## src/rtl/c3_slice_arbiter.sv

```systemverilog
// c3_slice_arbiter: shares one pipelined OR slice (e = c | d) among NREQ requesters, round-robin.
// Define C3_SLICE_ARB_FIXED_PRIO_EN to grant the lowest-index eligible requester instead.
module c3_slice_arbiter #(
  parameter int unsigned NREQ       = 4,
  parameter int unsigned PIPE_DEPTH = 3
) (
  input  logic                    clk,
  input  logic                    rst_n,
  input  logic [NREQ-1:0]         req_valid,
  input  logic [NREQ-1:0]         req_c,
  input  logic [NREQ-1:0]         req_d,
  output logic [NREQ-1:0]         req_ready,
  output logic [NREQ-1:0]         rsp_valid,
  output logic [NREQ-1:0]         rsp_e,
  input  logic [NREQ-1:0]         rsp_ready,
  output logic [$clog2(NREQ)-1:0] grant_id,
  output logic                    busy
);

  localparam int unsigned IDW = $clog2(NREQ);

  logic [NREQ-1:0] r_pend;
  logic [NREQ-1:0] r_rsp_valid;
  logic [NREQ-1:0] r_rsp_e;
  logic [IDW-1:0]  r_grant_id;
  logic            r_busy;

  logic [NREQ-1:0] w_elig;
  logic [IDW-1:0]  w_base;
  logic [IDW-1:0]  w_idx;
  logic            w_gnt;
  logic [IDW-1:0]  w_gnt_idx;
  logic            w_take;

  logic            w_fin_v;
  logic [IDW-1:0]  w_fin_id;
  logic            w_fin_e;

  logic [NREQ-1:0] w_rsp_hs;
  logic [NREQ-1:0] w_pend_nxt;
  logic [NREQ-1:0] w_rsp_valid_nxt;
  logic [NREQ-1:0] w_rsp_e_nxt;

  // A pending requester is never eligible, so its result slot is always free.
  assign w_elig = req_valid & ~r_pend;

`ifdef C3_SLICE_ARB_FIXED_PRIO_EN
  assign w_base = '0;
`else
  logic [IDW-1:0] r_ptr;

  assign w_base = r_ptr;

  always_ff @(posedge clk) begin
    if (!rst_n) begin
      r_ptr <= '0;
    end else if (w_take) begin
      r_ptr <= (w_gnt_idx == IDW'(NREQ - 1)) ? '0 : w_gnt_idx + 1'b1;
    end
  end
`endif

  // First eligible requester at or after the search base, wrapping modulo NREQ.
  always_comb begin : p_search
    w_gnt     = 1'b0;
    w_gnt_idx = '0;
    w_idx     = '0;
    for (int unsigned k = 0; k < NREQ; k++) begin
      w_idx = IDW'((32'(w_base) + k) % NREQ);
      if (!w_gnt && w_elig[w_idx]) begin
        w_gnt     = 1'b1;
        w_gnt_idx = w_idx;
      end
    end
  end

  assign w_take = rst_n & w_gnt;

  always_comb begin : p_ready
    req_ready = '0;
    if (w_take) begin
      req_ready[w_gnt_idx] = 1'b1;
    end
  end

  // PIPE_DEPTH-1 operand stages; the response register is the last stage.
  if (PIPE_DEPTH > 1) begin : g_pipe
    localparam int unsigned NST = PIPE_DEPTH - 1;

    logic [NST-1:0] r_sv;
    logic [NST-1:0] r_sc;
    logic [NST-1:0] r_sd;
    logic [IDW-1:0] r_sid [NST];

    always_ff @(posedge clk) begin
      if (!rst_n) begin
        r_sv <= '0;
        r_sc <= '0;
        r_sd <= '0;
        for (int unsigned s = 0; s < NST; s++) begin
          r_sid[s] <= '0;
        end
      end else begin
        r_sv[0]  <= w_take;
        r_sid[0] <= w_gnt_idx;
        r_sc[0]  <= req_c[w_gnt_idx];
        r_sd[0]  <= req_d[w_gnt_idx];
        for (int unsigned s = 1; s < NST; s++) begin
          r_sv[s]  <= r_sv[s-1];
          r_sid[s] <= r_sid[s-1];
          r_sc[s]  <= r_sc[s-1];
          r_sd[s]  <= r_sd[s-1];
        end
      end
    end

    assign w_fin_v  = r_sv[NST-1];
    assign w_fin_id = r_sid[NST-1];
    assign w_fin_e  = r_sc[NST-1] | r_sd[NST-1];
  end else begin : g_direct
    assign w_fin_v  = w_take;
    assign w_fin_id = w_gnt_idx;
    assign w_fin_e  = req_c[w_gnt_idx] | req_d[w_gnt_idx];
  end

  // Response handshake frees the requester; new grants and arriving results mark slots.
  always_comb begin : p_next
    w_rsp_hs        = r_rsp_valid & rsp_ready;
    w_pend_nxt      = r_pend & ~w_rsp_hs;
    w_rsp_valid_nxt = r_rsp_valid & ~w_rsp_hs;
    w_rsp_e_nxt     = r_rsp_e;
    if (w_take) begin
      w_pend_nxt[w_gnt_idx] = 1'b1;
    end
    if (w_fin_v) begin
      w_rsp_valid_nxt[w_fin_id] = 1'b1;
      w_rsp_e_nxt[w_fin_id]     = w_fin_e;
    end
  end

  always_ff @(posedge clk) begin
    if (!rst_n) begin
      r_pend      <= '0;
      r_rsp_valid <= '0;
      r_rsp_e     <= '0;
      r_grant_id  <= '0;
      r_busy      <= 1'b0;
    end else begin
      r_pend      <= w_pend_nxt;
      r_rsp_valid <= w_rsp_valid_nxt;
      r_rsp_e     <= w_rsp_e_nxt;
      r_busy      <= |w_pend_nxt;
      if (w_take) begin
        r_grant_id <= w_gnt_idx;
      end
    end
  end

  assign rsp_valid = r_rsp_valid;
  assign rsp_e     = r_rsp_e;
  assign grant_id  = r_grant_id;
  assign busy      = r_busy;

  a_ready_onehot: assert property (@(posedge clk) disable iff (!rst_n) $onehot0(req_ready));
  a_no_pend_grant: assert property (@(posedge clk) disable iff (!rst_n) (req_ready & r_pend) == '0);
  a_rsp_implies_pend: assert property (@(posedge clk) disable iff (!rst_n) (r_rsp_valid & ~r_pend) == '0);

endmodule

```

## config.mk

```make
export PLATFORM = asap7
export DESIGN_NAME = c3_slice_arbiter
export DESIGN_NICKNAME = d
export VERILOG_FILES = /design/src/rtl/c3_slice_arbiter.sv
export SDC_FILE = /design/constraint.sdc
export NUM_CORES = 1
export LEC_CHECK = 0
export BUFFER_PORTS_ARGS = -buffer_cell BUFx2_ASAP7_75t_R
export CAP_MARGIN = 20
export CORE_ASPECT_RATIO = 0.5
export CORE_UTILIZATION = 30
export CORNER = WC
export CTS_BUF_LIST = BUFx4_ASAP7_75t_R BUFx8_ASAP7_75t_R
export DETAILED_ROUTE_END_ITERATION = 16
export HOLD_SLACK_MARGIN = 8.0
export PLACE_DENSITY = 0.49
export SLEW_MARGIN = 20
export SYNTH_ARGS = -nofsm -noshare
export SYNTH_HDL_FRONTEND = slang
export SYNTH_SLANG_ARGS = --single-unit
```

## constraint.sdc

```tcl
# times in ps, capacitances in fF
create_clock -name clk -period 565 [get_ports clk]
set_clock_uncertainty 10 [all_clocks]
set_input_delay 0 -clock clk [delete_from_list [all_inputs] [get_ports clk]]
set_output_delay 0 -clock clk [all_outputs]
set_load 1 [all_outputs]
```

## asap7_excerpts/config.mk

```make
# From asap7/config.mk (excerpt)
# A value set with ?= is a default, which the design's own settings replace.
export DONT_USE_CELLS          = *x1p*_ASAP7* *xp*_ASAP7*
export DONT_USE_CELLS          += SDF* ICG*
export PLACE_DENSITY ?= 0.60
export MIN_ROUTING_LAYER       ?= M2
export MIN_CLK_ROUTING_LAYER   ?= M4
export MAX_ROUTING_LAYER       ?= M7
```

## asap7_excerpts/tech.lef

```lef
# From asap7/lef/asap7_tech_1x_201209.lef (excerpt)
LAYER M1
  TYPE ROUTING ;
  DIRECTION VERTICAL ;
  PITCH 0.036 ;
  WIDTH 0.018 ;
END M1
LAYER M2
  TYPE ROUTING ;
  DIRECTION HORIZONTAL ;
  WIDTH 0.018 ;
  PITCH 0.045 0.036 ;
END M2
LAYER M3
  TYPE ROUTING ;
  DIRECTION VERTICAL ;
  PITCH 0.036 ;
  WIDTH 0.018 ;
END M3
LAYER M4
  TYPE ROUTING ;
  DIRECTION HORIZONTAL ;
  PITCH 0.048 ;
  WIDTH 0.024 ;
END M4
LAYER M5
  TYPE ROUTING ;
  DIRECTION VERTICAL ;
  PITCH 0.048 ;
  WIDTH 0.024 ;
END M5
LAYER M6
  TYPE ROUTING ;
  DIRECTION HORIZONTAL ;
  PITCH 0.064 ;
  WIDTH 0.032 ;
END M6
LAYER M7
  TYPE ROUTING ;
  DIRECTION VERTICAL ;
  PITCH 0.064 ;
  WIDTH 0.032 ;
  TYPE ROUTING ;
  DIRECTION VERTICAL ;
END M7
# From asap7/lef/asap7sc7p5t_28_R_1x_220121a.lef (excerpt)
SITE asap7sc7p5t
  CLASS CORE ;
  SIZE 0.054 BY 0.270 ;
END asap7sc7p5t
```

## asap7_excerpts/setRC.tcl

```tcl
# From asap7/setRC.tcl (excerpt)
# Resistance in kohm and capacitance in fF, per um of wire. Final timing uses extracted values instead.
set_layer_rc -layer M2 -resistance 4.62311E-02 -capacitance 1.84542E-01
set_layer_rc -layer M3 -resistance 3.63251E-02 -capacitance 1.53955E-01
set_layer_rc -layer M4 -resistance 2.03083E-02 -capacitance 1.89434E-01
set_layer_rc -layer M5 -resistance 1.93005E-02 -capacitance 1.71593E-01
set_layer_rc -layer M6 -resistance 1.18619E-02 -capacitance 1.76146E-01
set_layer_rc -layer M7 -resistance 1.25311E-02 -capacitance 1.47030E-01
set_wire_rc -signal -resistance 3.23151E-02 -capacitance 1.73323E-01
set_wire_rc -clock -resistance 5.13971E-02 -capacitance 1.44549E-01
```

## asap7_excerpts/cells.lib

```liberty
/* Parts of the Liberty data used for synthesis and timing (excerpt, values as in the source).
   Cells: for some kinds of gate, the type with the most total area after synthesis of the first
   run. Some cells of the worst setup path after layout of the first run are included. Some of that
   path's arcs have their delay table, in full. Further tables are examples, with their first few
   index points only. Units and nominal conditions, the same in each file, are given once.
   Everything else is left out. */
/* asap7/lib/NLDM/asap7sc7p5t_INVBUF_RVT_SS_nldm_220122.lib.gz */
library (asap7sc7p5t_INVBUF_RVT_SS_nldm_211120) {
  delay_model : table_lookup;
  capacitive_load_unit (1,ff);
  leakage_power_unit : "1pW";
  time_unit : "1ps";
  voltage_unit : "1V";
  nom_temperature : 100;
  nom_voltage : 0.63;
  operating_conditions (PVT_0P63V_100C) {
    process : 1;
    temperature : 100;
    voltage : 0.63;
  }
  cell (INVx1_ASAP7_75t_R) {
    area : 0.04374;
    leakage_power () {
      value : 707.158;
    }
    pin (Y) {
      direction : output;
      function : "!A";
      max_capacitance : 46.08;
    }
    pin (A) {
      direction : input;
      capacitance : 0.578766;
    }
  }
}
/* asap7/lib/NLDM/asap7sc7p5t_OA_RVT_SS_nldm_211120.lib.gz */
library (asap7sc7p5t_OA_RVT_SS_nldm_211120) {
  cell (OA211x2_ASAP7_75t_R) {
    area : 0.11664;
    leakage_power () {
      value : 2244.72;
    }
    pin (Y) {
      direction : output;
      function : "(A1 * B * C) + (A2 * B * C)";
      max_capacitance : 92.16;
    }
    pin (A1) {
      direction : input;
      capacitance : 0.452518;
    }
    pin (A2) {
      direction : input;
      capacitance : 0.481403;
    }
    pin (B) {
      direction : input;
      capacitance : 0.364942;
    }
    pin (C) {
      direction : input;
      capacitance : 0.375156;
    }
  }
}
/* asap7/lib/NLDM/asap7sc7p5t_SEQ_RVT_SS_nldm_220123.lib */
library (asap7sc7p5t_SEQ_RVT_SS_nldm_220123) {
  power_lut_template (passive_power_template_7x1) {
    variable_1 : input_transition_time;
  }
  cell (DFFHQNx1_ASAP7_75t_R) {
    area : 0.2916;
    leakage_power () {
      value : 3148.24;
    }
    pin (QN) {
      direction : output;
      function : "IQN";
      max_capacitance : 46.08;
    }
    pin (CLK) {
      direction : input;
      capacitance : 0.446638;
      internal_power () {
        when : "(!D * !QN)";
        fall_power (passive_power_template_7x1) {
          index_1 ("5, 10");
          values ( \
            "0.451302, 0.449199" \
          );
        }
      }
    }
    pin (D) {
      direction : input;
      capacitance : 0.524726;
    }
    ff (IQN,IQNN) {
      clocked_on : "CLK";
      next_state : "!D";
    }
  }
}
/* asap7/lib/NLDM/asap7sc7p5t_SIMPLE_RVT_SS_nldm_211120.lib.gz */
library (asap7sc7p5t_SIMPLE_RVT_SS_nldm_211120) {
  lu_table_template (delay_template_7x7_x1) {
    variable_1 : input_net_transition;
    variable_2 : total_output_net_capacitance;
  }
  cell (AND2x2_ASAP7_75t_R) {
    area : 0.08748;
    leakage_power () {
      value : 2258.46;
    }
    pin (Y) {
      direction : output;
      function : "(A * B)";
      max_capacitance : 92.16;
    }
    pin (A) {
      direction : input;
      capacitance : 0.447496;
    }
    pin (B) {
      direction : input;
      capacitance : 0.490388;
    }
  }
  cell (AND3x1_ASAP7_75t_R) {
    area : 0.08748;
    pin (Y) {
      direction : output;
      function : "(A * B * C)";
      max_capacitance : 46.08;
      timing () {
        related_pin : "B";
        timing_sense : positive_unate;
        timing_type : combinational;
        cell_fall (delay_template_7x7_x1) {
          index_1 ("5, 10, 20, 40, 80, 160, 320");
          index_2 ("0.72, 1.44, 2.88, 5.76, 11.52, 23.04, 46.08");
          values ( \
            "21.2872, 25.2997, 32.601, 46.6957, 74.6211, 130.326, 241.637", \
            "23.0361, 27.0457, 34.3671, 48.4684, 76.4043, 132.106, 243.427", \
            "26.694, 30.712, 38.0448, 52.1525, 80.0903, 135.803, 247.126", \
            "32.9208, 37.0478, 44.3985, 58.5406, 86.488, 142.225, 253.532", \
            "41.2088, 45.5253, 53.1073, 67.4023, 95.4054, 151.091, 262.417", \
            "51.7763, 56.5005, 64.3904, 78.7913, 106.837, 162.709, 273.983", \
            "64.6743, 69.9823, 78.302, 93.1438, 121.319, 177.171, 288.703" \
          );
        }
      }
    }
    pin (A) {
      direction : input;
      capacitance : 0.548668;
    }
    pin (B) {
      direction : input;
      capacitance : 0.511133;
    }
    pin (C) {
      direction : input;
      capacitance : 0.510343;
    }
  }
  cell (NAND2x1_ASAP7_75t_R) {
    area : 0.08748;
    leakage_power () {
      value : 1019.9;
    }
    pin (Y) {
      direction : output;
      function : "(!A) + (!B)";
      max_capacitance : 46.08;
    }
    pin (A) {
      direction : input;
      capacitance : 0.924899;
    }
    pin (B) {
      direction : input;
      capacitance : 0.924444;
    }
  }
  cell (OR4x1_ASAP7_75t_R) {
    area : 0.10206;
    pin (Y) {
      direction : output;
      function : "(A) + (B) + (C) + (D)";
      max_capacitance : 46.08;
      timing () {
        related_pin : "D";
        timing_sense : positive_unate;
        timing_type : combinational;
        cell_fall (delay_template_7x7_x1) {
          index_1 ("5, 10, 20, 40, 80, 160, 320");
          index_2 ("0.72, 1.44, 2.88, 5.76, 11.52, 23.04, 46.08");
          values ( \
            "56.8821, 63.1783, 73.3117, 90.016, 119.582, 175.923, 287.422", \
            "57.9101, 64.2198, 74.318, 91.0416, 120.609, 176.954, 288.462", \
            "59.705, 66.0229, 76.118, 92.8381, 122.403, 178.752, 290.258", \
            "62.8918, 69.2171, 79.3043, 96.0238, 125.631, 181.93, 293.455", \
            "68.3739, 74.7798, 84.9038, 101.72, 131.353, 187.615, 299.114", \
            "75.2236, 81.9544, 92.5313, 109.861, 140.027, 196.596, 308.073", \
            "85.4376, 92.6479, 103.887, 121.816, 152.666, 209.758, 321.758" \
          );
        }
      }
    }
    pin (A) {
      direction : input;
      capacitance : 0.553988;
    }
    pin (B) {
      direction : input;
      capacitance : 0.50988;
    }
    pin (C) {
      direction : input;
      capacitance : 0.505853;
    }
    pin (D) {
      direction : input;
      capacitance : 0.524946;
    }
  }
}
```

## Yosys cells after proc, flatten, opt, wreduce, memory -nomap -nowiden

Memory sizes are Yosys's and may differ from the RTL's.
Index checks and enable logic that the tools add are counted.

| operators by class | value |
|---|---|
| reduce and logical (&&, ||, !) cells | 9 |
| bitwise logic cells | 12 |
| $add $sub $neg | 4 |
| equality and inequality tests | 1 |
| $lt $le $gt $ge | 8 |
| mux-type cells | 33 |

Operators by type and width:

| operator | count |
|---|---|
| < comparator 2 x 3 -> 1 bit, second input constant | 6 |
| bitwise AND 4 bit | 4 |
| two-way mux 1 bit | 14 |
| two-way mux 2 bit | 7 |
| binary-select mux 1 bit (select 2 bit) | 6 |
| two-way mux 4 bit | 3 |
| inverter 4 bit | 2 |
| bitwise OR 4 bit | 2 |
| logical AND 1 bit | 5 |
| adder 2 x 1 -> 2 bit, second input constant | 2 |
| adder 2 bit, second input constant | 2 |
| bitwise mux 4 bit | 1 |
| demux 1 bit (select 2 bit) | 2 |
| greater-or-equal comparator 2 x 1 -> 1 bit, second input constant | 2 |
| OR reduction 4 bit | 1 |
| zero test 1 bit | 3 |
| bitwise OR 1 bit | 3 |
| == test 2 bit, second input constant | 1 |
| bitwise AND 1 bit | 1 |

| storage, ports and cells | value |
|---|---|
| memories | 1 |
| output and inout bits | 15 |
| flip-flop bits (word level) | 23 |
| memory bits (writable) | 4 |
| bits of input ports | 18 |
| word-level logic and storage cells | 77 |

Memory list:

| memory | depth | bits a word | rd ports | clocked after memory_dff | write ports | line | text |
|---|---|---|---|---|---|---|---|
| g_pipe.r_sid | 2 | 2 | 2 | 0 | 2 | 93 | `logic [IDW-1:0] r_sid [NST];` |

## Logic depth before layout (Yosys ltp)

Gate-level depths: netlist of the first run.

| depth | value |
|---|---|
| word-level depth | 21 |
| depth in mapped cells | 7 |
| depth with buffers taken out | 6 |

## Worst setup path after synthesis of the first run

Ideal clock, no wire load.

| timing | value |
|---|---|
| path kind | reg-to-reg |
| from | register r_pend[0] |
| to | register r_ptr[1] |
| arrival | 378.3 ps |
| cell stages (with the launch flop) | 8 |
| clock period less this slack | 415.8 ps |
| slack | 149.2 ps |
| path buffers | 1 |
| required time | 527.4 ps |
| setup time | 27.6 ps |
| path through | DFFHQNx1 > AND2x2 > AO21x1 > AOI221x1 > XNOR2x2 > NAND2x1 > OA211x2 > BUFx2 |

| between the ends | value |
|---|---|
| cells in the longest elaborated chain, start to end | 16 |
| elaborated cells between the ends (all ways) | 28 |
| those cells by class | add/sub (1); eq/ne (1); mux (17); bitwise (3); reduce/logical (6) |

RTL lines:

| item | line | text |
|---|---|---|
| start, declared | 22 | `logic [NREQ-1:0] r_pend;` |
| start signal, assigned | 149 | `r_pend <= w_pend_nxt;` |
| inverter 4 bit (*) | 45 | `assign w_elig = req_valid & ~r_pend;` |
| bitwise AND 4 bit (*) | 45 |  |
| binary-select mux 1 bit (select 2 bit) | 70 | `if (!w_gnt && w_elig[w_idx]) begin` |
| two-way mux 1 bit (implied by the code) | 70 |  |
| two-way mux 1 bit | 70 |  |
| zero test 1 bit | 70 |  |
| logical AND 1 bit | 70 |  |
| two-way mux 1 bit | 70 |  |
| zero test 1 bit | 70 |  |
| logical AND 1 bit | 70 |  |
| two-way mux 1 bit | 70 |  |
| zero test 1 bit | 70 |  |
| logical AND 1 bit | 70 |  |
| two-way mux 2 bit | 70 |  |
| adder 2 x 1 -> 2 bit or == test 2 bit (tied branches) | 58 | `r_ptr <= (w_gnt_idx == IDW'(NREQ - 1)) ? '0 : w_gnt_idx + 1'b1;` |
| two-way mux 2 bit | 58 |  |
| end signal, assigned | 58 |  |
| end, declared | 50 | `logic [IDW-1:0] r_ptr;` |

Mark *: on every way between the ends. The rest lies on a longest branch, timed or not. The select of a mux whose other input is x is not followed.
A chain may end at the register's enable or synchronous reset.

## Worst setup path after layout of the first run

| timing | value |
|---|---|
| from | register r_pend[2] |
| to | output port req_ready[1] |

| between the ends | value |
|---|---|
| cells in the longest elaborated chain, start to end | 19 |
| elaborated cells between the ends (all ways) | 31 |
| those cells by class | order compare (2); mux (19); bitwise (3); reduce/logical (7) |

RTL lines:

| item | line | text |
|---|---|---|
| inverter 4 bit (*) | 45 |  |
| bitwise AND 4 bit (*) | 45 |  |
| binary-select mux 1 bit (select 2 bit) | 70 |  |
| two-way mux 1 bit (implied by the code) | 70 |  |
| two-way mux 1 bit | 70 |  |
| zero test 1 bit | 70 |  |
| logical AND 1 bit | 70 |  |
| two-way mux 1 bit | 70 |  |
| [... 3 more ...] | n/a |  |
| zero test 1 bit | 70 |  |
| logical AND 1 bit | 70 |  |
| two-way mux 2 bit | 70 |  |
| < comparator 2 x 3 -> 1 bit (implied by the code) or greater-or-equal comparator 2 x 1 -> 1 bit (tied branches) | 82 | `req_ready[w_gnt_idx] = 1'b1;` |
| logical AND 1 bit (implied by the code) | 82 |  |
| two-way mux 1 bit (implied by the code) | 82 |  |
| demux 1 bit (select 2 bit) | 82 |  |
| two-way mux 4 bit (*) | 81 | `if (w_take) begin` |
| end, declared | 12 | `output logic [NREQ-1:0] req_ready,` |

Marks and branches as above.

## Use of the excerpt's cells after synthesis of the first run

Instances and area:

| cell | count | area (um^2) |
|---|---|---|
| DFFHQNx1 | 27 | 7.873 |
| AND2x2 | 17 | 1.487 |
| INVx1 | 22 | 0.962 |
| OA211x2 | 7 | 0.816 |
| NAND2x1 | 9 | 0.787 |
| AND3x1 | 8 | 0.700 |
| OR4x1 | 3 | 0.306 |
| other types (18) | 51 | 5.438 |
| all cells | 144 | 18.371 |

## Slew, load and delay along the final worst setup path of the first run

With extracted wires. A load is pins plus wire; the timer also models wire resistance, so a delay can differ from the table's value at that load.

| launch | value |
|---|---|
| path kind | reg-to-output |
| launch clock arrival | 79.2 ps |

Arc by arc:

| cell | arc | transitions | input wire delay (ps) | slew at the input (ps) | load capacitance (fF) | cell delay (ps) |
|---|---|---|---|---|---|---|
| DFFHQNx1 | CLK to QN | rise to fall | 0.0 | 44.9 | 3.47 | 107.6 |
| AND2x2 | A to Y | fall to fall | 0.4 | 61.7 | 1.89 | 50.3 |
| OR4x1 | D to Y | fall to fall | 0.2 | 19.1 | 6.12 | 94.1 |
| AND2x4 | B to Y | fall to fall | 0.5 | 78.2 | 4.62 | 52.6 |
| AND3x1 | B to Y | fall to fall | 0.5 | 22.8 | 1.50 | 31.8 |
| BUFx2 | A to Y | fall to fall | 0.2 | 22.8 | 1.10 | 32.8 |

| at the end point | value |
|---|---|
| arrival | 450.4 ps |
| required time | 555.0 ps |
| slack | 104.6 ps |

==> impl_metrics.toml, run 1 <==
[worst_hold_path]
hold_path_depth = 3
hold_start = "rst_n"
min_to = "grant_id[1]"
hold_path_class = "in -> reg"

[cts]
clk_pin_slew_ps = 45
clk_path_buf_depth = 2
cts_root_buf = "BUFx4"
cts_tree = "built"
cts_made_buffers = 3
insertion_delay_ps = 79
postCtsSetupBuffers = 0
cts_num_sinks = 27
cts.htree.levels = 1

[critical_path]
rr_worst_depth = 8
critical-path-top-delay-family = "simple AND/OR/NAND/NOR gates"
r2r_slack_ps = 116
cp.arrival_ps = 450
path_class = "reg -> out"
required_ps = 555
r2r-start = "r_pend[1]"
crit_buf_inv = 1
endpoint_kind = "output pin"
worstPathCellList = "AND2x2 > OR4x1 > AND2x4 > AND3x1 > BUFx2"
cp_slowest_cell = "DFFHQNx1"
start_kind = "flop"
cp_max_fo = 7
cp-startpoint = "r_pend[2]"
r2r_end = "g_pipe.r_sd[0]"
crit_path_max_incr_delay_ps = 108

[timing]
setup_ws_ps = 104.6
slew_violations = 0
period_needed_ps = 460.4
rsz0062_at_grt = "false"
max_freq_ghz = 2.172
setup_viol = 0
finalHoldViolCount = 0
post-route-period-util = 0.8149
tightest_slew_ps = 130.6
max_slew_margin = 0.5918
tns_ps = 0

[detailed_routing]
route.antenna.remaining_nets = 0
routedWlPerCell_um = 1.453
drc = 0
drt-initial-drc-count = 30
via_per_inst = 5.644
vias = 1332
postRouteWirelength_um = 343
drtPass1Iterations = 2

[placed_design]
dpl.hpwl_um = 254.3
post-place-ws_ps = 146.6
numPortBuffers = 32
gp_congestion = 0.4692

[yosys]
yosys_register_bits = 27
yosys_warnings = 1
seq_area_frac_synth = 0.4286
syn_avg_cell_area_um2 = 0.1276
ys_types = 25
synth_cells = 144
synth_nets = 162
syn_area_um2 = 18.37

[cells_and_area]
drive_above_1_share = 0.5153
multi_input_comb_area_um2 = 8.558
seq_area_um2 = 7.873
num-nets-final = 215
syn2layout_area_growth_pct = 26.98
nFillCells = 310
diodes = 0

[global_route]
grt_pass1_vias = 1302
grt_max_degree = 26
grt_usage = 0.04465
grt_pass1_wl_um = 554
gr-total-overflow = 0

[status]
status = "finished, final reports clean"

[floorplanning]
floorplan.initialDensity = 0.3088
die_h_um = 7.533
num_rows = 20
die_area_um2 = 98.43
die_x_um = 13.07
core_area_um2 = 59.49
io_pins = 33

[power_and_ir_drop]
p_leak_nw = 300.9
vdd_drop_max_v = 0.001874
power.density_mw_per_mm2 = 5794

[run]
maxCapViolCount = 0
-- worst max-delay path by stage --
stage	cells past startpoint	to	slack, ps
detailed placement	6	r_ptr[1]	147
CTS	5	req_ready[1]	102
floorplan	7	r_ptr[1]	149
global placement	6	r_ptr[1]	152
global route	5	req_ready[1]	89
finish	5	req_ready[1]	105
-- final cells by class --
class	count	share of cell area
timing repair buffer	60	0.1875
clock buffer	3	0.01313
tap	40	0.05000
clock inverter	1	0.003750
inverter	22	0.04125
sequential	27	0.3375
multi-input combinational	83	0.3669
-- stage by stage --
| stage | power [W] | cell area (µm²) | hold WS, ps | util | instances |
|---|---|---|---|---|---|
| 4_1_cts | 0.0001359 | 23.33 | 8.652 | 0.3922 | 236 |
| 3_3_place_gp | 0.0001108 | 20.89 | 39.81 | 0.3512 | 204 |
| 5_1_grt | 0.0001403 | 23.33 | 8.739 | 0.3922 | 236 |
| 2_1_floorplan | 0.0001057 | 18.37 | 3.928 | - | 144 |
| 6_report | 0.0001352 | 23.33 | 10.03 | 0.3922 | 236 |
| 3_5_place_dp | 0.0001107 | 20.89 | 40.47 | 0.3512 | 204 |
-- worst register-to-register path, stage delays in order, from the launching register on --
cell	delay, ps
DFFHQNx1	107
NAND2x1	43
AND3x1	49
AOI221x1	52
AND2x2	56
AO21x1	34
BUFx2	28
AO32x1	43
BUFx2	30
-- placed cells by master (no fill, tap or decap), types with 5 or more instances in the layout --
cell / synthesis / layout
NAND2x1: 9 / 9
AO21x1: 5 / 5
AND2x2: 17 / 17
OA211x2: 7 / 7
BUFx2: 9 / 60
INVx1: 22 / 22
OR3x1: 5 / 5
AND3x1: 8 / 8
OA21x2: 7 / 7
DFFHQNx1: 27 / 27
-- sequential cells by signal, summed over array words and instances, names as in the netlist --
name	cells
g_pipe.r_sv	2
g_pipe.r_sd	2
grant_id	2
rsp_valid	4
r_pend	4
busy	1
g_pipe.r_sc	2
rsp_e	4
r_ptr	2
g_pipe.r_sid	4
-- per-layer routing --
layer,routed length (µm),up-vias,track usage,part of all wire
M7,0,-,0,0
M6,0,0,0,0
M5,23,0,0.01971,0.067
M4,23,27,0.01733,0.067
M3,154,62,0.08698,0.45
M2,142,673,0.09551,0.41
M1,-,570,-,-
-- power by group --
group | leakage [nW] | internal (W) | switching (W)
combinational | 221 | 0.0000282 | 0.0000214
clock | 6.36 | 0.00000830 | 0.0000141
sequential | 73.5 | 0.0000568 | 0.00000602
total | 301 | 0.0000933 | 0.0000415
-- repair_timing --
action	in CTS	in global routing
endpoints found under the setup margin	0	0
gates resized for setup	0	0
hold buffers	28	0
hold endpoints to repair	19	0
-- synth_stat cells, drive strengths merged --
cell type | count | area (µm²)
DFFHQN | 27 | 7.873
INV | 22 | 0.9623
AND2 | 21 | 2.100
BUF | 12 | 0.9769
AND3 | 9 | 0.8019
NAND2 | 9 | 0.7873
OA211 | 7 | 0.8165
OA21 | 7 | 0.7144
AO21 | 5 | 0.4374
OR3 | 5 | 0.4374
AOI21 | 4 | 0.4666
OAI21 | 4 | 0.4666
OR4 | 3 | 0.3062
AO32 | 2 | 0.2333
NOR2 | 2 | 0.1750
AO221 | 1 | 0.1458
AOI221 | 1 | 0.2041
AOI22 | 1 | 0.1458
NAND3 | 1 | 0.1604
XNOR2 | 1 | 0.1604
-- cell families (layout without fill, tap and decap cells) --
kind of cell           after synthesis  in the layout  synth area share
flip-flops                          27             27            0.4286
AO/OA/AOI/OAI                       32             32            0.1976
buffers and inverters               34             86            0.1056
XOR/XNOR                             1              1          0.008730
AND/OR/NAND/NOR                     50             50            0.2595
Note: power is estimated with default switching activity, not from simulation.
==> inputs of run 2 (changes only) <==
--- a/config.mk
+++ b/config.mk
@@ -13,7 +13,7 @@
 export CTS_BUF_LIST = BUFx4_ASAP7_75t_R BUFx8_ASAP7_75t_R
 export DETAILED_ROUTE_END_ITERATION = 16
 export HOLD_SLACK_MARGIN = 8.0
-export PLACE_DENSITY = 0.49
+export PLACE_DENSITY = 0.51
 export SLEW_MARGIN = 20
 export SYNTH_ARGS = -nofsm -noshare
 export SYNTH_HDL_FRONTEND = slang
==> constraint.sdc (replaced) <==
# times in ps, capacitances in fF
create_clock -name clk -period 400 [get_ports clk]
set_clock_uncertainty 10 [all_clocks]
set_input_delay 0 -clock clk [delete_from_list [all_inputs] [get_ports clk]]
set_output_delay 0 -clock clk [all_outputs]
set_load 1 [all_outputs]
==> run 2 against run 1 <==
Net effect:
- the run now ends with negative setup slack unresolved
- worst setup slack lost 140 ps
- via count increased by 9.0%
- total power up 61%
- final cell count rose by 11%
- non-clock buffer count grew 27
- clock-buffer cell count did not move
- register-to-register slack got worse by 150 ps
- clock power increased by 41%
- combinational power is 96% higher
- critical path depth increased by 4
- largest power group is now combinational cells
==> impl_metrics.toml, run 2 (synthesis results as in run 1) <==
[cells_and_area]
final_common_cell = "BUFx2"
drive_above_1_share = 0.5874
layout_common_cells = "74 x BUFx2, 27 x DFFHQNx1, 21 x INVx1"
fin_cells = 263
num-nets-final = 242
stdcell_area_um2 = 25.94
diodes = 0
syn2layout_area_growth_pct = 41.19
final_core_util = 0.4360

[global_route]
grt_pass1_vias = 1450
grt_usage = 0.04802
grt_max_degree = 26
grt_pass1_wl_um = 600
gr-total-overflow = 0

[cts]
cts_root_buf = "BUFx4"
cts_num_sinks = 27
cts_tree = "built"
clk_path_buf_depth = 2
insertion_delay_ps = 80
cts_made_buffers = 3
clk_pin_slew_ps = 44
cts.htree.levels = 1

[critical_path]
r2r-start = "r_ptr[1]"
cp-startpoint = "r_ptr[1]"
crit_path_max_incr_delay_ps = 110
required_ps = 469
cp.arrival_ps = 501
start_kind = "flop"
rr_worst_depth = 9
path_class = "reg -> reg"
cp_slowest_cell = "DFFHQNx1"
worstPathCellList = "BUFx3 > AND3x1 > AOI221x1 > BUFx3 > BUFx3 > BUFx6f > AND2x4 > AO21x1 > AO32x1"
cp_max_fo = 5
path_common_cell = "BUFx3"
endpoint_kind = "flop"

[power_and_ir_drop]
power.density_mw_per_mm2 = 8364
p_leak_nw = 349.0
vdd_drop_max_v = 0.002735

[detailed_routing]
vias = 1452
route.antenna.remaining_nets = 0
drc = 0
postRouteWirelength_um = 367
routedWlPerCell_um = 1.395
drtPass1Iterations = 2
drt-initial-drc-count = 43
via_per_inst = 5.521

[timing]
max_freq_ghz = 2.314
rsz0062_at_grt = "true"
post-route-period-util = 1.081
finalHoldViolCount = 0
setup_viol = 7
max_slew_margin = 0.6098
timing.hold.ws_ps = 6.797
slew_violations = 0
period_needed_ps = 432.2
setup_ws_ps = -32.23
tightest_slew_ps = 124.9

[floorplanning]
core_area_um2 = 59.49
die_x_um = 13.07
die_h_um = 7.533
num_rows = 20
floorplan.initialDensity = 0.3088
die_area_um2 = 98.43
io_pins = 33

[placed_design]
placed_cell_area_um2 = 21.48
dpl.hpwl_um = 263.1
placed_cells = 212
numPortBuffers = 32
gp_congestion = 0.4772

[worst_hold_path]
hold_path_class = "in -> reg"
hold_start = "rst_n"
hold_path_depth = 3

[run]
maxCapViolCount = 0

[status]
status = "finished, violations left"
violations = "negative setup slack"
-- run 2: changes by cell type in the layout (fill, tap and decap cells not counted), sizes merged --
cell and change:
BUF +27
-- run 2: worst max-delay path: cells and delay by family, from the launching register on --
kind,cells,cell delay (ps)
compound gates,3,106
buf+inv,4,136
flops,1,110
simple gates,2,68
-- run 2: repair_timing --
item                                    4_1_cts  5_1_grt
endpoints found under the setup margin        6        7
hold buffers                                 29        1
resized for setup                            11        9
pin swaps                                     8        7
setup buffers                                13        4
hold endpoints to repair                     19        1
-- run 2: where the power goes --
group	internal [W]	total, W	switching (W)
logic	0.0000597	0.0000978	0.0000379
clock network	0.0000117	0.0000318	0.0000200
registers	0.0000803	0.0000873	0.00000702
total	0.000152	0.000217	0.0000649
-- run 2: path summary, 6_finish.rpt --
path              slack, ps                 end
hold / removal            7         grant_id[1]
setup / recovery        -32      g_pipe.r_sd[0]
hold reg to reg          77  g_pipe.r_sid[0][2]
setup reg to reg        -32      g_pipe.r_sd[0]
-- run 2: layout make-up --
class | instances | area [µm²]
clock buffers | 3 | 0.3062
clock inverters | 1 | 0.08748
fillers | 306 | 33.55
inverters | 22 | 0.9769
multi-input cells | 83 | 8.850
flip-flops and latches | 27 | 7.873
well taps | 40 | 1.166
repair buffers | 87 | 6.678
-- run 2: metrics by stage --
step / setup TNS (ps) / power, W / worst slack [ps]
after floorplan: -29.71 / 0.0001492 / -15.77
after global placement: 0 / 0.0001609 / 3.500
after detailed placement: -0.3729 / 0.0001614 / -0.3729
after CTS: -132.7 / 0.0002082 / -25.10
after global routing: -236.6 / 0.0002242 / -38.87
final: -164.4 / 0.0002169 / -32.23
-- run 2: metal layers --
metal	global-route usage	wire length [µm]
M7	0	0
M6	0	0
M5	0.02142	22
M4	0.01650	19
M3	0.09968	180
M2	0.09727	143
==> inputs of run 3 (changes only) <==
--- a/config.mk
+++ b/config.mk
@@ -13,7 +13,7 @@
 export CTS_BUF_LIST = BUFx4_ASAP7_75t_R BUFx8_ASAP7_75t_R
 export DETAILED_ROUTE_END_ITERATION = 16
 export HOLD_SLACK_MARGIN = 8.0
-export PLACE_DENSITY = 0.51
+export PLACE_DENSITY = 0.49
 export SLEW_MARGIN = 20
 export SYNTH_ARGS = -nofsm -noshare
 export SYNTH_HDL_FRONTEND = slang
==> constraint.sdc (replaced) <==
# times in ps, capacitances in fF
create_clock -name clk -period 480 [get_ports clk]
set_clock_uncertainty 10 [all_clocks]
set_input_delay 0 -clock clk [delete_from_list [all_inputs] [get_ports clk]]
set_output_delay 0 -clock clk [all_outputs]
set_load 1 [all_outputs]
==> run 3 against run 2 <==
Net effect:
- critical path depth down 4
- via count down 8.3%
- critical endpoint is now req_ready[2]
- worst setup slack better by 52 ps
- highest routed layer unchanged
- the run now ends clean
- routed wire length down 4.1%
==> impl_metrics.toml, run 3 (synthesis results as in run 1) <==
[placed_design]
dpl.hpwl_um = 255.1
placed_cell_area_um2 = 20.89
post-place-ws_ps = 63.15
placed_cells = 204
numPortBuffers = 32
gp_congestion = 0.4692

[critical_path]
r2r_end = "g_pipe.r_sc[0]"
cp.arrival_ps = 450
rr_worst_depth = 8
r2r_slack_ps = 26
r2r-start = "r_pend[3]"
cp_max_fo = 7
endpoint_kind = "output pin"
start_kind = "flop"
required_ps = 470
path_class = "reg -> out"

[detailed_routing]
drt-initial-drc-count = 42
route.antenna.remaining_nets = 0
routedWlPerCell_um = 1.473
drc = 0
via_per_inst = 5.569
drtPass1Iterations = 2
vias = 1331
postRouteWirelength_um = 352

[cts]
cts_made_buffers = 3
cts_root_buf = "BUFx4"
postCtsSetupBuffers = 0
clk_pin_slew_ps = 46
insertion_delay_ps = 80
cts.htree.levels = 1
cts_tree = "built"
clk_path_buf_depth = 2
cts_num_sinks = 27

[cells_and_area]
syn2layout_area_growth_pct = 28.17
nFillCells = 306
drive_above_1_share = 0.5226
diodes = 0
layout_common_cells = "63 x BUFx2, 27 x DFFHQNx1, 22 x INVx1"
final_common_cell = "BUFx2"
seq_area_um2 = 7.873
fin_cells = 239
multi_input_comb_area_um2 = 8.558
num-nets-final = 218
stdcell_area_um2 = 23.55

[power_and_ir_drop]
power.density_mw_per_mm2 = 6806
vdd_drop_max_v = 0.002015
p_leak_nw = 304.1
switching_share = 0.3085
power.total_w = 0.0001603
clkPwrFrac = 0.167
p_sw_w = 0.00004944
intPower_w = 0.0001105
pwr-share-seq = 0.462
power_frac_comb = 0.371

[global_route]
grt_usage = 0.04596
gr-total-overflow = 0
grt_pass1_wl_um = 572
grtUsagem3 = 0.09111
use_m2 = 0.09743
grt_busiest_layer = "M2"
grt_pass1_vias = 1312
grt_max_degree = 26
gr-usage-m4 = 0.01774

[floorplanning]
num_rows = 20
die_h_um = 7.533
floorplan.initialDensity = 0.3088
io_pins = 33
die_area_um2 = 98.43
core_area_um2 = 59.49
die_x_um = 13.07

[timing]
tightest_slew_ps = 127.8
tns_ps = 0
max_slew_margin = 0.6006
setup_ws_ps = 19.91
slew_violations = 0
max_freq_ghz = 2.174
finalHoldViolCount = 0
post-route-period-util = 0.9585
period_needed_ps = 460.1
rsz0062_at_grt = "false"
setup_viol = 0

[run]
maxCapViolCount = 0

[status]
status = "finished, final reports clean"

[worst_hold_path]
min_to = "grant_id[1]"
hold_start = "rst_n"
hold_path_depth = 3
hold_path_class = "in -> reg"
## run 3: changes by cell type in the layout (fill, tap and decap cells not counted), sizes merged
cell  delta
BUF     -24
## run 3: what timing repair did
| action | 4_1_cts | 5_1_grt |
|---|---|---|
| gates resized for setup | 0 | 0 |
| hold buffers | 31 | 0 |
| endpoints found under the hold margin | 19 | 0 |
## run 3: area by class of cell
class                           instances  share of cell area
Timing Repair Buffer                   63              0.1950
Clock buffer                            3             0.01300
Sequential cell                        27              0.3344
Multi-Input combinational cell         83              0.3635
Clock inverter                          1            0.003715
Tap cell                               40             0.04954
Inverter                               22             0.04087
## run 3: stage by stage
stage | utilization | hold WS (ps)
after detailed placement | 0.3512 | 41.00
after CTS | 0.3958 | 8.710
final | 0.3958 | 7.902
after global placement | 0.3512 | 39.83
after global routing | 0.3958 | 9.981
after floorplan | - | 3.928
## run 3: worst max path at each step
stage / startpoint / endpoint / slack (ps) / cells past startpoint
6_report: r_pend[2] / req_ready[2] / 20 / 5
5_1_grt: r_pend[2] / req_ready[2] / 3 / 5
4_1_cts: r_pend[2] / req_ready[2] / 17 / 5
3_5_place_dp: r_pend[0] / r_ptr[1] / 63 / 6
3_3_place_gp: r_pend[0] / r_ptr[1] / 67 / 6
2_1_floorplan: r_pend[0] / r_ptr[1] / 64 / 7
## run 3: layer usage
layer / part of all wire / routed length, µm
M6: 0 / 0
M7: 0 / 0
M4: 0.063 / 22
M3: 0.46 / 162
M2: 0.41 / 144
M5: 0.065 / 23
## run 3: power by group through the flow
stage          sequential, W  combinational (W)  clock (W)
5_1_grt            0.0000746          0.0000627  0.0000289
3_3_place_gp       0.0000763          0.0000540          0
6_report           0.0000740          0.0000595  0.0000268
4_1_cts            0.0000740          0.0000596  0.0000277
3_5_place_dp       0.0000764          0.0000538          0
2_1_floorplan      0.0000754          0.0000490          0
## run 3: critical path, cell delays in order, from the launching register on
cell	delay, ps
DFFHQNx1	107
AND2x2	50
OR4x1	94
AND2x4	53
AND3x1	32
BUFx2	33
